`config.mk`:
```
export PLATFORM = asap7
export DESIGN_NAME = pe_array_ctrl
export DESIGN_NICKNAME = d
export VERILOG_FILES = /design/src/rtl/pe_array_ctrl.sv
export SDC_FILE = /design/constraint.sdc
export NUM_CORES = 1
export LEC_CHECK = 0
export BUFFER_PORTS_ARGS = -buffer_cell BUFx2_ASAP7_75t_R
export CAP_MARGIN = 5
export CORE_UTILIZATION = 53
export CORNER = TC
export CTS_CLUSTER_DIAMETER = 25
export DETAILED_ROUTE_END_ITERATION = 7
export GPL_TIMING_DRIVEN = 0
export PLACE_DENSITY = 0.91
export SYNTH_ARGS = -nofsm -noshare
export SYNTH_HDL_FRONTEND = slang
export SYNTH_SLANG_ARGS = --single-unit
```
`constraint.sdc`:
```
# times in ps, capacitances in fF
create_clock -name clk -period 997 [get_ports clk]
set_clock_uncertainty 10 [all_clocks]
set_input_delay 99.7 -clock clk [delete_from_list [all_inputs] [get_ports clk]]
set_output_delay 99.7 -clock clk [all_outputs]
set_load 1 [all_outputs]
```
`src/rtl/pe_array_ctrl.sv`:
```
// pe_array_ctrl: sequencing controller for a weight-stationary ROWS x COLS
// systolic PE array. One job per start: it loads COLS weight beats, streams N
// activation vectors with per-row input skew, and returns one column-aligned
// psum vector per input vector.
// Ports:
//   clk, rst                    clock, synchronous active-high reset
//   start, cfg_num_vecs,
//   cfg_quantize                job launch and configuration, latched at start
//   busy, done                  job status (done is a one-cycle pulse)
//   w_valid/w_ready/w_data      weight stream, one beat per array column
//   a_valid/a_ready/a_data      activation vector stream
//   r_valid/r_ready/r_data      aligned result stream
//   arr_*                       array control, data and psum pins
module pe_array_ctrl #(
  parameter int DATA_WIDTH = 8,
  parameter int ACC_WIDTH  = 32,
  parameter int ROWS       = 4,
  parameter int COLS       = 4,
  parameter int CNT_WIDTH  = 16
) (
  input  logic                       clk,
  input  logic                       rst,
  input  logic                       start,
  input  logic [CNT_WIDTH-1:0]       cfg_num_vecs,
  input  logic                       cfg_quantize,
  output logic                       busy,
  output logic                       done,
  input  logic                       w_valid,
  output logic                       w_ready,
  input  logic [DATA_WIDTH*ROWS-1:0] w_data,
  input  logic                       a_valid,
  output logic                       a_ready,
  input  logic [DATA_WIDTH*ROWS-1:0] a_data,
  output logic                       r_valid,
  input  logic                       r_ready,
  output logic [ACC_WIDTH*COLS-1:0]  r_data,
  output logic                       arr_enable,
  output logic                       arr_load_weight,
  output logic                       arr_quantize_mode,
  output logic [DATA_WIDTH*ROWS-1:0] arr_act_flat,
  output logic [DATA_WIDTH*ROWS-1:0] arr_weight_flat,
  output logic [ACC_WIDTH*COLS-1:0]  arr_psum_in_flat,
  input  logic [ACC_WIDTH*COLS-1:0]  arr_psum_out_flat
);

  // A vector's tag exits exactly when its last column's psum is aligned.
  localparam int TAG_LEN = ROWS + COLS - 1;

  typedef enum logic [2:0] {IDLE, LOAD_W, COMPUTE, DRAIN, DONE} state_t;

  state_t                      state, state_next;
  logic [CNT_WIDTH-1:0]        n_q, beat_cnt, res_cnt;
  logic                        quant_q;
  logic [TAG_LEN-1:0]          tag_q;
  logic                        r_valid_q;
  logic [ACC_WIDTH*COLS-1:0]   r_data_q;
  logic                        step, out_free, w_fire, r_fire, capture, tag_in;
  logic [DATA_WIDTH*ROWS-1:0]  skew_in, skew_out;
  logic [ACC_WIDTH*COLS-1:0]   aligned;

  always_ff @(posedge clk) begin
    if (rst) state <= IDLE;
    else     state <= state_next;
  end

  always_comb begin
    state_next        = state;
    busy              = (state != IDLE);
    done              = (state == DONE);
    out_free          = !r_valid_q || r_ready;
    r_fire            = r_valid_q && r_ready;
    w_ready           = (state == LOAD_W);
    w_fire            = w_ready && w_valid;
    a_ready           = (state == COMPUTE) && out_free;
    step              = 1'b0;
    tag_in            = (state == COMPUTE);
    skew_in           = (state == COMPUTE) ? a_data : '0;
    arr_load_weight   = w_fire;
    arr_weight_flat   = w_fire ? w_data : '0;
    arr_act_flat      = (state == COMPUTE || state == DRAIN) ? skew_out : '0;
    arr_quantize_mode = quant_q && (state != IDLE);
    arr_psum_in_flat  = '0;
    case (state)
      IDLE: begin
        if (start) state_next = (cfg_num_vecs == '0) ? DONE : LOAD_W;
      end
      LOAD_W: begin
        if (w_fire && beat_cnt == CNT_WIDTH'(COLS - 1)) state_next = COMPUTE;
      end
      COMPUTE: begin
        step = out_free && a_valid;
        if (step && beat_cnt == n_q - CNT_WIDTH'(1)) state_next = DRAIN;
      end
      DRAIN: begin
        step = out_free;
        if (r_fire && res_cnt == n_q - CNT_WIDTH'(1)) state_next = DONE;
      end
      DONE:    state_next = IDLE;
      default: state_next = IDLE;
    endcase
    arr_enable = step;
    capture    = step && tag_q[TAG_LEN-1];
  end

  assign r_valid = r_valid_q;
  assign r_data  = r_data_q;

  // beat_cnt counts weight beats in LOAD_W, then accepted vectors in COMPUTE.
  always_ff @(posedge clk) begin
    if (rst) begin
      n_q      <= '0;
      quant_q  <= 1'b0;
      beat_cnt <= '0;
      res_cnt  <= '0;
    end else begin
      if (state == IDLE && start) begin
        n_q      <= cfg_num_vecs;
        quant_q  <= cfg_quantize;
        beat_cnt <= '0;
        res_cnt  <= '0;
      end
      if (w_fire)
        beat_cnt <= (beat_cnt == CNT_WIDTH'(COLS - 1)) ? '0 : beat_cnt + CNT_WIDTH'(1);
      if (step && state == COMPUTE)
        beat_cnt <= beat_cnt + CNT_WIDTH'(1);
      if (r_fire)
        res_cnt <= res_cnt + CNT_WIDTH'(1);
    end
  end

  always_ff @(posedge clk) begin
    if (rst) begin
      tag_q     <= '0;
      r_valid_q <= 1'b0;
      r_data_q  <= '0;
    end else begin
      if (step) tag_q <= {tag_q[TAG_LEN-2:0], tag_in};
      if (capture) begin
        r_valid_q <= 1'b1;
        r_data_q  <= aligned;
      end else if (r_fire) begin
        r_valid_q <= 1'b0;
      end
    end
  end

  // Input skew: row i is delayed by i steps; row 0 goes straight through.
  for (genvar gi = 0; gi < ROWS; gi++) begin : g_skew
    if (gi == 0) begin : g_pass
      assign skew_out[0 +: DATA_WIDTH] = skew_in[0 +: DATA_WIDTH];
    end else begin : g_dly
      logic [DATA_WIDTH-1:0] dly [gi];
      always_ff @(posedge clk) begin
        if (rst) begin
          for (int unsigned k = 0; k < gi; k++) dly[k] <= '0;
        end else if (step) begin
          dly[0] <= skew_in[gi*DATA_WIDTH +: DATA_WIDTH];
          for (int unsigned k = 1; k < gi; k++) dly[k] <= dly[k-1];
        end
      end
      assign skew_out[gi*DATA_WIDTH +: DATA_WIDTH] = dly[gi-1];
    end
  end

  // Output deskew: column j waits COLS-1-j steps so all columns line up with
  // the last column, which is used directly.
  for (genvar gj = 0; gj < COLS; gj++) begin : g_deskew
    localparam int D = COLS - 1 - gj;
    if (D == 0) begin : g_pass
      assign aligned[gj*ACC_WIDTH +: ACC_WIDTH] = arr_psum_out_flat[gj*ACC_WIDTH +: ACC_WIDTH];
    end else begin : g_dly
      logic [ACC_WIDTH-1:0] dly [D];
      always_ff @(posedge clk) begin
        if (rst) begin
          for (int unsigned k = 0; k < D; k++) dly[k] <= '0;
        end else if (step) begin
          dly[0] <= arr_psum_out_flat[gj*ACC_WIDTH +: ACC_WIDTH];
          for (int unsigned k = 1; k < D; k++) dly[k] <= dly[k-1];
        end
      end
      assign aligned[gj*ACC_WIDTH +: ACC_WIDTH] = dly[D-1];
    end
  end

endmodule
```
After elaboration in Yosys (flattened, before gate mapping)
Memory sizes are Yosys's and may differ from the RTL's. A register that Yosys moved wholly into a read port is not among the register bits.
Cells that the tools add are included.
W data, S select, Z words.

cells by class
  add/sub/neg operators = 3
  $mul = 0
  div/mod/pow operators = 0
  order comparisons = 0
  eq/ne operators = 11
  shifts and indexed selects = 0
  multiplexer cells = 36
  bitwise logic cells = 10
  reductions and logical operators = 23

operator list
  kind                     count
  $mux W32                 9
  $mux W16                 5
  $mux W8                  6
  $add A16 B1 Y16 const B  2
  $eq A16 B16 Y1           2
  $reduce_or A32 Y1        1
  $eq A16 B2 Y1 const B    1
  $logic_not A16 Y1        1
  $sub A16 B1 Y16 const B  1
  $mux W3                  5
  $pmux W3 S4              1
  $logic_and A1 B1 Y1      11
  $or A1 B1 Y1             10
  $mux W1                  9
  $reduce_or A8 Y1         1
  $eq A3 B2 Y1 const B     2
  $ne A2 B1 Y1 const B     3
  $reduce_bool A3 Y1       2
  $reduce_and A4 Y1        1
  $reduce_bool A2 Y1       2
  $eq A3 B1 Y1 const B     1
  $eq A3 B3 Y1 const B     1
  $logic_not A3 Y1         1
  $logic_or A1 B1 Y1       2
  other kinds (3)          3

word-level totals
  register bits = 188
  latch bits = 0
  RAM bits = 240
  ROM bits = 0
  output and inout bits = 328
  word-level logic and storage cells = 97
  memories kept = 6

memory list
  memory                 words  width  read ports  clocked after memory_dff  wr ports  line  text
  g_deskew[0].g_dly.dly  3      32     3           1                         3         172   logic [ACC_WIDTH-1:0] dly [D];
  g_deskew[1].g_dly.dly  2      32     2           1                         2         172
  g_deskew[2].g_dly.dly  1      32     1           1                         1         172
  g_skew[3].g_dly.dly    3      8      3           0                         3         152   logic [DATA_WIDTH-1:0] dly [gi];
  g_skew[2].g_dly.dly    2      8      2           0                         2         152
  g_skew[1].g_dly.dly    1      8      1           0                         1         152

Longest topological paths before layout
Gate-level depths: netlist of run 1.

  word-level depth = 9
  gate-level depth with buffers = 9

Worst setup path after synthesis of run 1
No wires, ideal clock.

  kind = input -> output
  start = input r_ready
  end = output arr_enable
  arrival = 254.4 ps
  slack = 632.9 ps
  cell stages on the path = 6
  path buffers = 2
  path through = OR2x2 -> OA21x2 -> NAND2x1 -> INVx1 -> BUFx2 -> BUFx2

on the way
  cells in the longest elaborated chain, start to end = 3

ends and longest elaborated chain
  element                 line  text
  from (decl)             35    input logic r_ready,
  $logic_or A1 B1 Y1 (*)  70    out_free = !r_valid_q || r_ready;
  $logic_and A1 B1 Y1     91    step = out_free && a_valid;
  $pmux W1 S2 (*)         83    case (state)
  to (decl)               37    output logic arr_enable,

Mark *: on every way between the ends. The rest lies on a longest branch, timed or not.

Worst setup path after layout of run 1
  start = register state[1]
  end = output arr_enable

on the way
  cells in the longest elaborated chain, start to end = 2
  elaborated cells between the ends (all ways) = 3
  those cells by class = eq/ne (2); mux (1)

ends and longest elaborated chain
  element                 line  text
  from (decl)             51    state_t state, state_next;
  from (signal assigned)  63    else state <= state_next;
  $eq A3 B2 Y1            83
  $pmux W1 S2 (*)         83

Marked as above.

==> results summary, run 1 <==
The number of DRC violations after detailed-routing iteration 0 is 521. The worst setup path is launched from a register. The total half-perimeter wirelength after legalization and detailed placement came out at 5.48 mm.

For this run, the number of Yosys warnings is 2. The maximum operating frequency is roughly 1900 MHz. The number of ports placed on the die boundary is 543. The number of synthesized register bits came out at about 430. The number of optimization iterations in the first detailed-route pass is 4. The floorplan die height is roughly 25 um. Post-CTS repair changed the size of 0 cells.

Sequential cells were found to cover 45.1% of the synthesized design area. The area growth from synthesis to layout came out at 18.3%. Setup repair after global routing left no endpoint under its margin. After detailed routing, the average wire length per cell comes to 2.41 um. The max-cap check violation count came out at 0. The starting utilization of the core area came out at 53.6%.

The global-route total usage across every layer came out at 12.9%. The internal power consumption came out at 1180 uW. The final count of negative-setup-slack endpoints came out at 0. The buffer depth of the longest clock path is 3. The pin count of the biggest net entering global routing is 25. The power dissipated by switching net loads is ~540 uW. The path class of the tightest hold or removal check is primary input to register. The total detailed-routing wirelength came out at between 6 and 7 mm.

The floorplan core area is 517 um2. After synthesis, the largest family of logic cells by area is compound AO/OA/AOI/OAI gates. Once layout is complete, the cells apart from fillers number a little under 3000. The post-CTS setup-driven buffer insertion count came out at 0. The critical path is of the register to primary output type. Counting the fill cells in the layout gives about 2400.

The master cell of the clock root buffer is BUFx8_ASAP7_75t_R. The switching part of the total power came out at roughly a third. The sequential fraction of design power is approximately 44%. Summing over every cut layer, the via total after detailed routing is 21279. The data required time at the worst endpoint is 887 ps. In the routed layout, each cell is associated on average with a via count of about 7.4. After clock tree synthesis, the flow added hold-fix buffers numbering 0.

In this run the worst path has a maximum fanout of 10. Setup total negative slack on the finished layout was measured at 0 ps. After clock tree synthesis, the clock-pin slew on the worst setup and hold paths is 17 ps. For this run, the leading register cell type out of synthesis is DFFHQNx1_ASAP7_75t_R. The global placement routability congestion is about 0.66. The final critical delay including setup and external delays came out at 528 ps. After synthesis the cells add up to 277 um2.

Summing the areas of all fa, ha and maj instances in the mapped netlist gives 0% of the synthesized area. The number of H-tree levels is 1. The global-route wire length before repair came out at 10.3 mm. The signal arrival time at the worst endpoint is 418 ps. Combinational logic is responsible for 33.5% of the overall power.

The total clock buffers created by CTS is 24. Synthesis instantiated 36 different standard cells from the library. The number of instances in the placed design came out at between 2000 and 3000. The xor-xnor portion of the synthesized cell area is about 2.0%. After detailed routing, the number of remaining DRC violations is 0. In this run the power density over the cells is 5260 mW/mm2. The final count of pins violating max slew is 0.

The run finished with clean final reports. The final antenna-violating net count is 0. The overall overflow remaining after global route is 0. The max-slew headroom at the worst pin came out at 73.3%.

The fraction of layout instances using a drive strength above 1 came out at 45.8%. The mean cell area of the mapped netlist came out at around 0.13 um2. The element type at the critical path end is a primary output. The width of the chip is around 25 um. The maximum vdd drop came out at between 0.0015 and 0.002 V. After Yosys synthesis, and, or, nand and nor cells account for between 20% and 30% of the synthesized area. The final critical path takes up 53.0% of the cycle.

0 antenna diodes ended up in the layout. The reported leakage power came out at 0.322 uW. The number of global-route vias before repair came out at 19652. The compound-gate portion of the synthesized area came out at 20.4%.

TritonCTS built the clock tree. The final-report hold violation count is 0. The power share of the clock group is 22.1%. The count of input and output buffers came out at 411. In the final design database the tool counted 2923 nets. In this run the core area contains 84 standard-cell rows. The number of instances in the synthesized netlist is around 2100. The share of flip-flops with an asynchronous set or reset is 0%. The slew at the pin closest to its max-slew limit came out at around 85 ps. The total die area is 618 um2.

The clock sink count came out at 428. The clock latency reported for the late side of the worst-skew pair is ~100 ps.
[worst max-delay path, cell delays in order, from the launching register on]
cell,delay (ps)
DFFHQNx1_ASAP7_75t_R,63
INVx1_ASAP7_75t_R,41
AND2x2_ASAP7_75t_R,43
NAND2x1_ASAP7_75t_R,41
INVx1_ASAP7_75t_R,20
BUFx2_ASAP7_75t_R,39
BUFx2_ASAP7_75t_R,41
BUFx2_ASAP7_75t_R,28
[layout by cell type (no fill, tap or decap), types with 18 or more instances in the layout]
| cell type | netlist | routed |
|---|---|---|
| OR3x1_ASAP7_75t_R | 70 | 70 |
| OA211x2_ASAP7_75t_R | 372 | 372 |
| AOI21x1_ASAP7_75t_R | 28 | 28 |
| AO21x1_ASAP7_75t_R | 28 | 28 |
| NAND2x1_ASAP7_75t_R | 330 | 330 |
| INVx1_ASAP7_75t_R | 271 | 271 |
| TIELOx1_ASAP7_75t_R | 1 | 128 |
| OR2x2_ASAP7_75t_R | 42 | 42 |
| AO32x1_ASAP7_75t_R | 26 | 26 |
| AND3x1_ASAP7_75t_R | 75 | 75 |
| NOR2x1_ASAP7_75t_R | 30 | 30 |
| XNOR2x2_ASAP7_75t_R | 28 | 28 |
| BUFx2_ASAP7_75t_R | 288 | 704 |
| AND2x2_ASAP7_75t_R | 18 | 18 |
| DFFHQNx1_ASAP7_75t_R | 428 | 428 |
| BUFx16f_ASAP7_75t_R | 0 | 21 |
[routing by layer]
metal / wire, um / up-vias / track usage (%)
M1: - / 8067 / -
M2: 2250 / 11085 / 26.7
M3: 3310 / 1718 / 26.8
M4: 957 / 403 / 4.83
M5: 454 / 6 / 4.71
M6: 2 / 0 / 0
M7: 0 / - / 0
[through the flow]
stage	hold slack (ps)	total power [uW]	setup slack, ps	utilization [%]	area [um2]
final	8.43	1720	469	63.4	328
after global routing	4.57	1770	458	63.4	328
after CTS	4.39	1720	472	63.4	328
after detailed placement	57.1	1350	542	61.4	317
after global placement	56.5	1340	544	61.4	317
after floorplan	55.5	1250	633	-	283
[worst paths after layout]
kind / start / slack, ps / cells past startpoint / end
setup / recovery: state[1]$_SDFFE_PP0P_ / 469 / 7 / arr_enable
hold / removal: a_data[8] / 8 / 2 / g_skew[1].g_dly.dly[0][0]$_SDFFCE_PN0P_
setup reg to reg: state[1]$_SDFFE_PP0P_ / 567 / 8 / r_data[89]$_SDFFE_PP0P_
hold reg to reg: g_deskew[1].g_dly.dly[0][20]$_SDFFCE_PN0P_ / 56 / 2 / g_deskew[1].g_dly.dly[1][20]$_SDFFCE_PN0P_
[power by group through the flow]
stage / logic (uW) / registers [uW] / clock network (uW)
2_1_floorplan: 470 / 777 / 0
3_3_place_gp: 560 / 783 / 0
3_5_place_dp: 570 / 784 / 0
4_1_cts: 574 / 766 / 381
5_1_grt: 603 / 769 / 396
6_report: 579 / 765 / 381
[layout make-up]
| cell class | instances | area, um2 | share of cell area (%) |
|---|---|---|---|
| plain buffers | 299 | 22.5 | 6.86 |
| clock buffers | 36 | 9.08 | 2.77 |
| clock inverters | 7 | 1.24 | 0.378 |
| inverters | 271 | 11.9 | 3.62 |
| multi-input cells | 1145 | 118 | 35.9 |
| flip-flops and latches | 428 | 125 | 38.1 |
| well taps | 168 | 4.90 | 1.49 |
| tie cells | 128 | 5.60 | 1.71 |
| repair buffers | 411 | 30.0 | 9.14 |
[Yosys cell counts, drive strengths merged (26+ instances only)]
cell / count / area (um2)
OR2: 42 / 3.67
OR3: 70 / 6.12
AND3: 76 / 6.66
XNOR2: 28 / 4.49
OA211: 372 / 43.4
NOR2: 30 / 2.62
AO32: 26 / 3.03
AO21: 28 / 2.45
AOI21: 28 / 3.27
INV: 271 / 11.9
NAND2: 330 / 28.9
BUF: 299 / 22.5
DFFHQN: 428 / 125
[flip-flops by register name, indices dropped and copies added, names as in the netlist]
register	cells
tag_q	7
g_skew.g_dly.dly	48
quant_q	1
state	3
beat_cnt	16
r_valid	1
r_data	128
g_deskew.g_dly.dly	192
res_cnt	16
n_q	16
[cells by family after synthesis]
kind of cell | count (synthesis)
simple gates | 620
other cells | 1
buf+inv | 570
xor+xnor | 34
flops | 428
compound gates | 491
Note: power is estimated with default switching activity, not from simulation.
==> inputs of run 2 (changes only) <==
CORE_UTILIZATION = 49   (was 53)
PLACE_DENSITY = 0.89   (was 0.91)
clock period = 475 ps   (was 997 ps; I/O delays follow)
==> results summary, run 2 (same netlist as run 1, synthesis figures left out) <==
The flow ran to the end, and the final reports show no timing, DRC or antenna violations. The share of the clock period used by the worst path is between 90% and 100%. In the layout the commonest cells are BUFx2_ASAP7_75t_R, DFFHQNx1_ASAP7_75t_R, OA211x2_ASAP7_75t_R. The endpoint identified for the worst register-to-register timing path is r_data[2]$_SDFFE_PP0P_. The routed wire length per instance came out at 2.43 um.

The data required time at the worst endpoint is 418 ps. For the pin with the worst max-slew slack, the measured transition is 80.3 ps. The count of buffers added on input and output ports is 411. The clock sink count is ~430. Entering global routing, the biggest net connects 27 pins. More flip-flops sit in one register than any other, and that register is g_deskew.g_dly.dly. Global routing used 13.5% of the available tracks. The total clock buffers created by CTS came out at 23. The number of nets in the finished design came out at approximately 3200. The global-route wire length before repair came out at 11.6 mm.

The final count of pins violating max slew came out at 0. The number of antenna diodes in the final layout is 0. The signal arrival time at the worst endpoint is 391 ps. The number of global-route vias before repair came out at 21809.

The cell depth of the worst hold path is 4. The number of DRC violations after detailed-routing iteration 0 is 637. After legalization and detailed placement, the total HPWL measured 5.64 mm. The max-slew headroom at the worst pin came out at 74.9%. The switching part of the total power is a little under a third. The maximum vdd drop is 0.00382 V. The worst register-to-register path has a depth of 8.

For the worst-skew pair, the clock arrives at the later sink with an insertion delay of 96 ps. The tree is rooted in a BUFx8_ASAP7_75t_R. The power share of the clock group came out at 21.1%.

The layout has ~2300 filler cells. The final critical delay including setup and external delays is 449 ps. Row generation in the floorplan step produced 87 rows.

The hold path startpoint is rst. Setup repair after global routing left no endpoint under its margin. The setup slack of the worst register-to-register path is around 76 ps. The worst hold path terminates at tag_q[0]$_SDFFE_PP0P_. The post-route core utilization is 62.8%.

The power after layout is 3660 uW. The sequential fraction of design power is a little over two fifths. The number of optimization iterations in the first detailed-route pass came out at 7. The residual DRC count is 0. The number of H-tree levels is 1.

The critical path startpoint category is a register. The reported leakage power is approximately 0.34 uW. The post-CTS setup-driven buffer insertion count is 0. TritonCTS built the clock tree. The max-cap check violation count is 0. The tightest min-delay check is of the primary input to register type. The internal power consumption is about 2500 uW. The register with the most flip-flops in the layout has between 150 and 200 of them.

Summed over all nets, the switching power comes to 1160 uW. The width of the chip came out at about 26 um. The maximum operating frequency came out at 2230 MHz.

The final antenna-violating net count came out at 0. Clock-pin slew was measured on the worst setup and hold paths at 22 ps. The buffer depth of the longest clock path came out at 3. The critical-path maximum fanout is 10. The worst setup path is of the register to primary output kind. The final-report hold violation count is 0. The library cell used most frequently in the layout, excluding fill and tap cells, is BUFx2_ASAP7_75t_R. The final count of negative-setup-slack endpoints came out at 0. The total detailed-routing wirelength came out at 7.78 mm. The region available for standard cell placement spans 557 um2. The worst setup path is captured at a primary output. 543 I/O pins were placed.

In this run the power density over the cells is approximately 10000 mW/mm2. Routability-driven placement finished with a final weighted congestion of around 0.62. The floorplan die height came out at 25.8 um. For this run the aggregate overflow at the end of global routing stands at 0. In the final layout, the share of cells above drive strength 1 is 51.2%.

For this configuration, the core starts out at a cell density of 49.7%. The area growth from synthesis to layout came out at 26.2%. In this run, the combinational gates consume 34.9% of the power. The worst hold margin came out at between 5 and 6 ps. The worst register-to-register path begins at state[0]$_SDFFE_PP0P_. The total vias in the final route came out at 23237.

The number of vias per cell after detailed routing came out at approximately 7.3. The total die area came out at ~660 um2. The total negative setup slack came out at 0 ps.
run 2: cell types whose count changed in the layout (fill, tap and decap cells not counted), moves of 2 or more:
cell | previous run | this run
BUFx4f_ASAP7_75t_R | 6 | 2
CKINVDCx5p33_ASAP7_75t_R | 0 | 2
INVx5_ASAP7_75t_R | 2 | 4
BUFx10_ASAP7_75t_R | 0 | 5
BUFx2_ASAP7_75t_R | 704 | 1002
run 2: stage by stage:
step           instance area [um2]  cells  setup WS [ps]
2_1_floorplan                  283   2271            117
3_3_place_gp                   318   2856           52.9
3_5_place_dp                   318   2856           47.2
4_1_cts                        349   3197          0.737
5_1_grt                        349   3197           12.1
6_report                       349   3197           26.5
run 2: area by class of cell:
class / instances / area [um2] / share of cell area, %
multi-input cells: 1145 / 118 / 33.7
flip-flops and latches: 428 / 125 / 35.7
tie cells: 128 / 5.60 / 1.60
plain buffers: 299 / 22.5 / 6.43
clock inverters: 8 / 1.20 / 0.342
well taps: 174 / 5.07 / 1.45
repair buffers: 712 / 51.9 / 14.9
clock buffers: 32 / 8.66 / 2.48
inverters: 271 / 11.9 / 3.40
run 2: worst max-delay path by stage:
stage | from | to | slack [ps]
4_1_cts | state[1]$_SDFFE_PP0P_ | arr_enable | 0.7
2_1_floorplan | n_q[3]$_SDFFE_PP0P_ | state[2]$_SDFFE_PP0P_ | 117
6_report | state[0]$_SDFFE_PP0P_ | arr_enable | 26
3_5_place_dp | state[1]$_SDFFE_PP0P_ | r_data[90]$_SDFFE_PP0P_ | 47
5_1_grt | state[0]$_SDFFE_PP0P_ | arr_enable | 12
3_3_place_gp | state[1]$_SDFFE_PP0P_ | r_data[69]$_SDFFE_PP0P_ | 53
run 2: repair_timing:
item,in CTS,in global routing
hold buffers,301,0
endpoints found under the hold margin,174,0
gates resized for setup,0,2
endpoints found under the setup margin,0,1
run 2: per-layer routing:
metal | up-vias | GRT usage (%) | wire length, um
M7 | - | 0.142 | 9
M6 | 6 | 0.0934 | 7
M5 | 8 | 5.12 | 504
M4 | 484 | 4.04 | 1010
M3 | 2002 | 28.2 | 3760
M2 | 12072 | 28.1 | 2480
M1 | 8665 | - | -
run 2: critical path, stage by stage (launching register included):
cell and delay (ps):
DFFHQNx1_ASAP7_75t_R 74, INVx1_ASAP7_75t_R 35, OA21x2_ASAP7_75t_R 36, NAND2x2_ASAP7_75t_R 26
INVx1_ASAP7_75t_R 17, BUFx2_ASAP7_75t_R 37, BUFx2_ASAP7_75t_R 41, BUFx2_ASAP7_75t_R 27
run 2: power by group through the flow:
stage	Combinational (uW)	Sequential (uW)	Clock (uW)
5_1_grt	1330	1620	797
3_3_place_gp	1180	1640	0
6_report	1280	1610	772
2_1_floorplan	987	1630	0
4_1_cts	1250	1610	768
3_5_place_dp	1200	1650	0
==> inputs of run 3 (changes only) <==
--- a/config.mk
+++ b/config.mk
@@ -9,3 +9,5 @@
 export CAP_MARGIN = 5
-export CORE_UTILIZATION = 49
+export CELL_PAD_IN_SITES_DETAIL_PLACEMENT = 0
+export CELL_PAD_IN_SITES_GLOBAL_PLACEMENT = 1
+export CORE_UTILIZATION = 38
 export CORNER = TC
==> constraint.sdc (replaced) <==
# times in ps, capacitances in fF
create_clock -name clk -period 475 [get_ports clk]
set_clock_uncertainty 10 [all_clocks]
set_input_delay 23.75 -clock clk [delete_from_list [all_inputs] [get_ports clk]]
set_output_delay 23.75 -clock clk [all_outputs]
set_load 1 [all_outputs]
==> results summary, run 3 (same netlist as run 1, synthesis figures left out) <==
The signal on the critical path passes through INVx1 > AND2x2 > NAND2x1 > INVx1 > BUFx2 > BUFx2 > BUFx2. The floorplan core area is between 700 and 800 um2. Measured along the y axis, the die boundary spans 29.0 um. Summed over all layers, the routed wires come to 8.04 mm. The library cells used most frequently in the layout, excluding fill and tap cells, are BUFx2_ASAP7_75t_R, DFFHQNx1_ASAP7_75t_R, OA211x2_ASAP7_75t_R.

The sequential fraction of design power is 42.6%. The fill cell total of the finished layout came out at roughly 3300. In this run the number of H-tree levels came out at 1.

The clock net in this run drives a total of 428 sinks. The number of nets in the finished design is between 3000 and 4000. The total negative setup slack is 0 ps.

The total clock buffers created by CTS is 25. The worst slack at placement is 58.8 ps. The classification of the worst-slack hold path is primary input to register.

The switching part of the total power came out at a little under a third. The number of antenna cells inserted came out at 0. The routed wire length per instance came out at 2.24 um. The final count of pins violating max slew is 0. In this design, the critical path's most frequently occurring cell is BUFx2_ASAP7_75t_R. The register bank with the most flops is g_deskew.g_dly.dly. Summed over all nets, the switching power comes to 1200 uW. The pin count of the biggest net entering global routing is 25. The internal portion of the total power is 2560 uW. Summed over all layers, the global routing overflow is 0. Setup repair after global routing left no endpoint under its margin. The multi-input logic area came out at 118 um2.

In this run, post-CTS repair resized a total of 0 instances. The path length in cells of the critical path is 7. The largest delay contributor family on the critical path is buffers and inverters. Combinational logic burns 36.4% of the power.

The floorplan has 99 rows. The share of the clock period used by the worst path came out at 93.6%. The final critical delay including setup and external delays is 445 ps. The delay of the slowest critical-path stage came out at 63 ps. The width of the chip came out at slightly below 30 um.

The total die area came out at 841 um2. The register with the most flip-flops in the layout has 192 of them. The cell type of the slowest stage on the worst timing path is DFFHQNx1_ASAP7_75t_R. The number of vias per cell after detailed routing came out at 6.67. At the worst endpoint, the arrival time is 411 ps.

The reported leakage power is 0.371 uW. Cells with a size suffix above 1 make up 55.7% of the layout. The total half-perimeter wirelength after legalization and detailed placement is about 5.8 mm. In this run the count of I/O pins placed on the die edge is 543. In this run the tool buffered the top-level ports with 411 buffer cells. The clock latency reported for the late side of the worst-skew pair is 101 ps.

In this run, the number of DRC markers left after iteration 0 of detailed routing was 531. In this run the power density over the cells is 10000 mW/mm2. The routed length on M2 is 2.82 mm.

The number of optimization iterations in the first detailed-route pass came out at 5. The final antenna-violating net count is 0. Static timing analysis puts the maximum clock frequency at 2250 MHz. The starting utilization of the core area is 38.5%. Routability-driven placement finished with a final weighted congestion of about 0.59. The number of cells in the finished layout apart from fillers is 3581. Setup violations remaining at the end of the flow were counted as 0. Buffers added to address setup during post-CTS repair amount to 0.

The setup path with the least slack is of type register to primary output. The run finished with clean final reports. In the detailed route, the total length drawn on M3 is 4.01 mm. The data required time at the worst endpoint is 441 ps.

The cell sitting at the root of the clock tree is a BUFx8_ASAP7_75t_R. The global-route wire length before repair is 11.8 mm. The final critical-path setup slack is 30.2 ps. Leaving out fill and tap cells, the most frequent cell in the layout is BUFx2_ASAP7_75t_R. The element type at the critical path end is a primary output. The cell count of the worst reg-to-reg path came out at 8. The buffer depth of the longest clock path came out at 3. The global-route total usage across every layer came out at between 10% and 20%. The cell depth of the worst hold path came out at 5.

The max-slew headroom at the worst pin is 74.5%. In the routed design, unresolved DRC markers number 0. The maximum vdd drop came out at 0.00502 V. Max-cap violations in this run came to 0.

The number of global-route vias before repair is 22479. The wire length on M4 came out at 859 um. The number of buffer and inverter stages on the critical path is 5. The clock network accounts for between 20% and 30% of the total power. STA classifies the critical path startpoint as a register. The critical-path maximum fanout is 10.

The area growth from synthesis to layout is 35.2%. Across the whole layout, storage elements account for approximately 120 um2. The total vias in the final route came out at approximately 24000.

For the pin with the worst max-slew slack, the measured transition is 81.5 ps. Clock-pin slew was measured on the worst setup and hold paths at 19 ps. The final-report hold violation count is 0. Counting tap cells, the placed design contains a total of 2930 instances. TritonCTS built the clock tree.
-- run 3: routing by layer --
layer	track usage [%]	part of all wire, %
M7	0.0400	0.037
M4	2.92	11
M5	2.43	4.3
M6	0.00738	0
M2	23.8	35
M3	23.8	50
-- run 3: path summary, 6_finish.rpt --
kind                                              start                                         end  slack, ps
max                               state[1]$_SDFFE_PP0P_                                  arr_enable         30
min                               arr_psum_out_flat[64]   g_deskew[2].g_dly.dly[0][0]$_SDFFCE_PN0P_          3
max reg2reg                       state[1]$_SDFFE_PP0P_                     r_data[86]$_SDFFE_PP0P_         49
min reg2reg  g_deskew[0].g_dly.dly[1][25]$_SDFFCE_PN0P_  g_deskew[0].g_dly.dly[2][25]$_SDFFCE_PN0P_         53
-- run 3: repair_timing --
item	CTS	global route
hold buffers	596	10
endpoints found under the hold margin	199	10
setup endpoints to repair	0	0
-- run 3: worst reg2reg max path: cells and delay by family (launching register included) --
family                 cells  stage delay, ps
DFF                        1              63
and+or+nand+nor            4             152
buffers and inverters      3             156
AOI/OAI and AO/OA          1              29
-- run 3: final cells by class --
class / instances / area share [%]
inverter: 271 / 3.16
buffer: 299 / 6.00
tap: 248 / 1.93
multi-input combinational: 1145 / 31.4
tie: 128 / 1.49
clock buffer: 32 / 2.27
clock inverter: 13 / 0.588
timing repair buffer: 1017 / 19.8
sequential: 428 / 33.3
-- run 3: power groups by stage --
stage                     Sequential, uW  Combinational, uW  Clock (uW)
after floorplan                     1630                987           0
after global placement              1640               1190           0
after detailed placement            1650               1210           0
after CTS                           1610               1360         797
after global routing                1610               1430         828
final                               1610               1370         789
-- run 3: metrics by stage --
stage                     util (%)  area (um2)  total power (uW)  hold slack [ps]
after floorplan                  -         283              2620             20.7
after global placement        44.4         320              2840             37.6
after detailed placement      44.4         320              2860             38.1
after CTS                     51.9         374              3760           -0.920
after global routing          52.0         375              3880            0.889
final                         52.0         375              3760             3.29
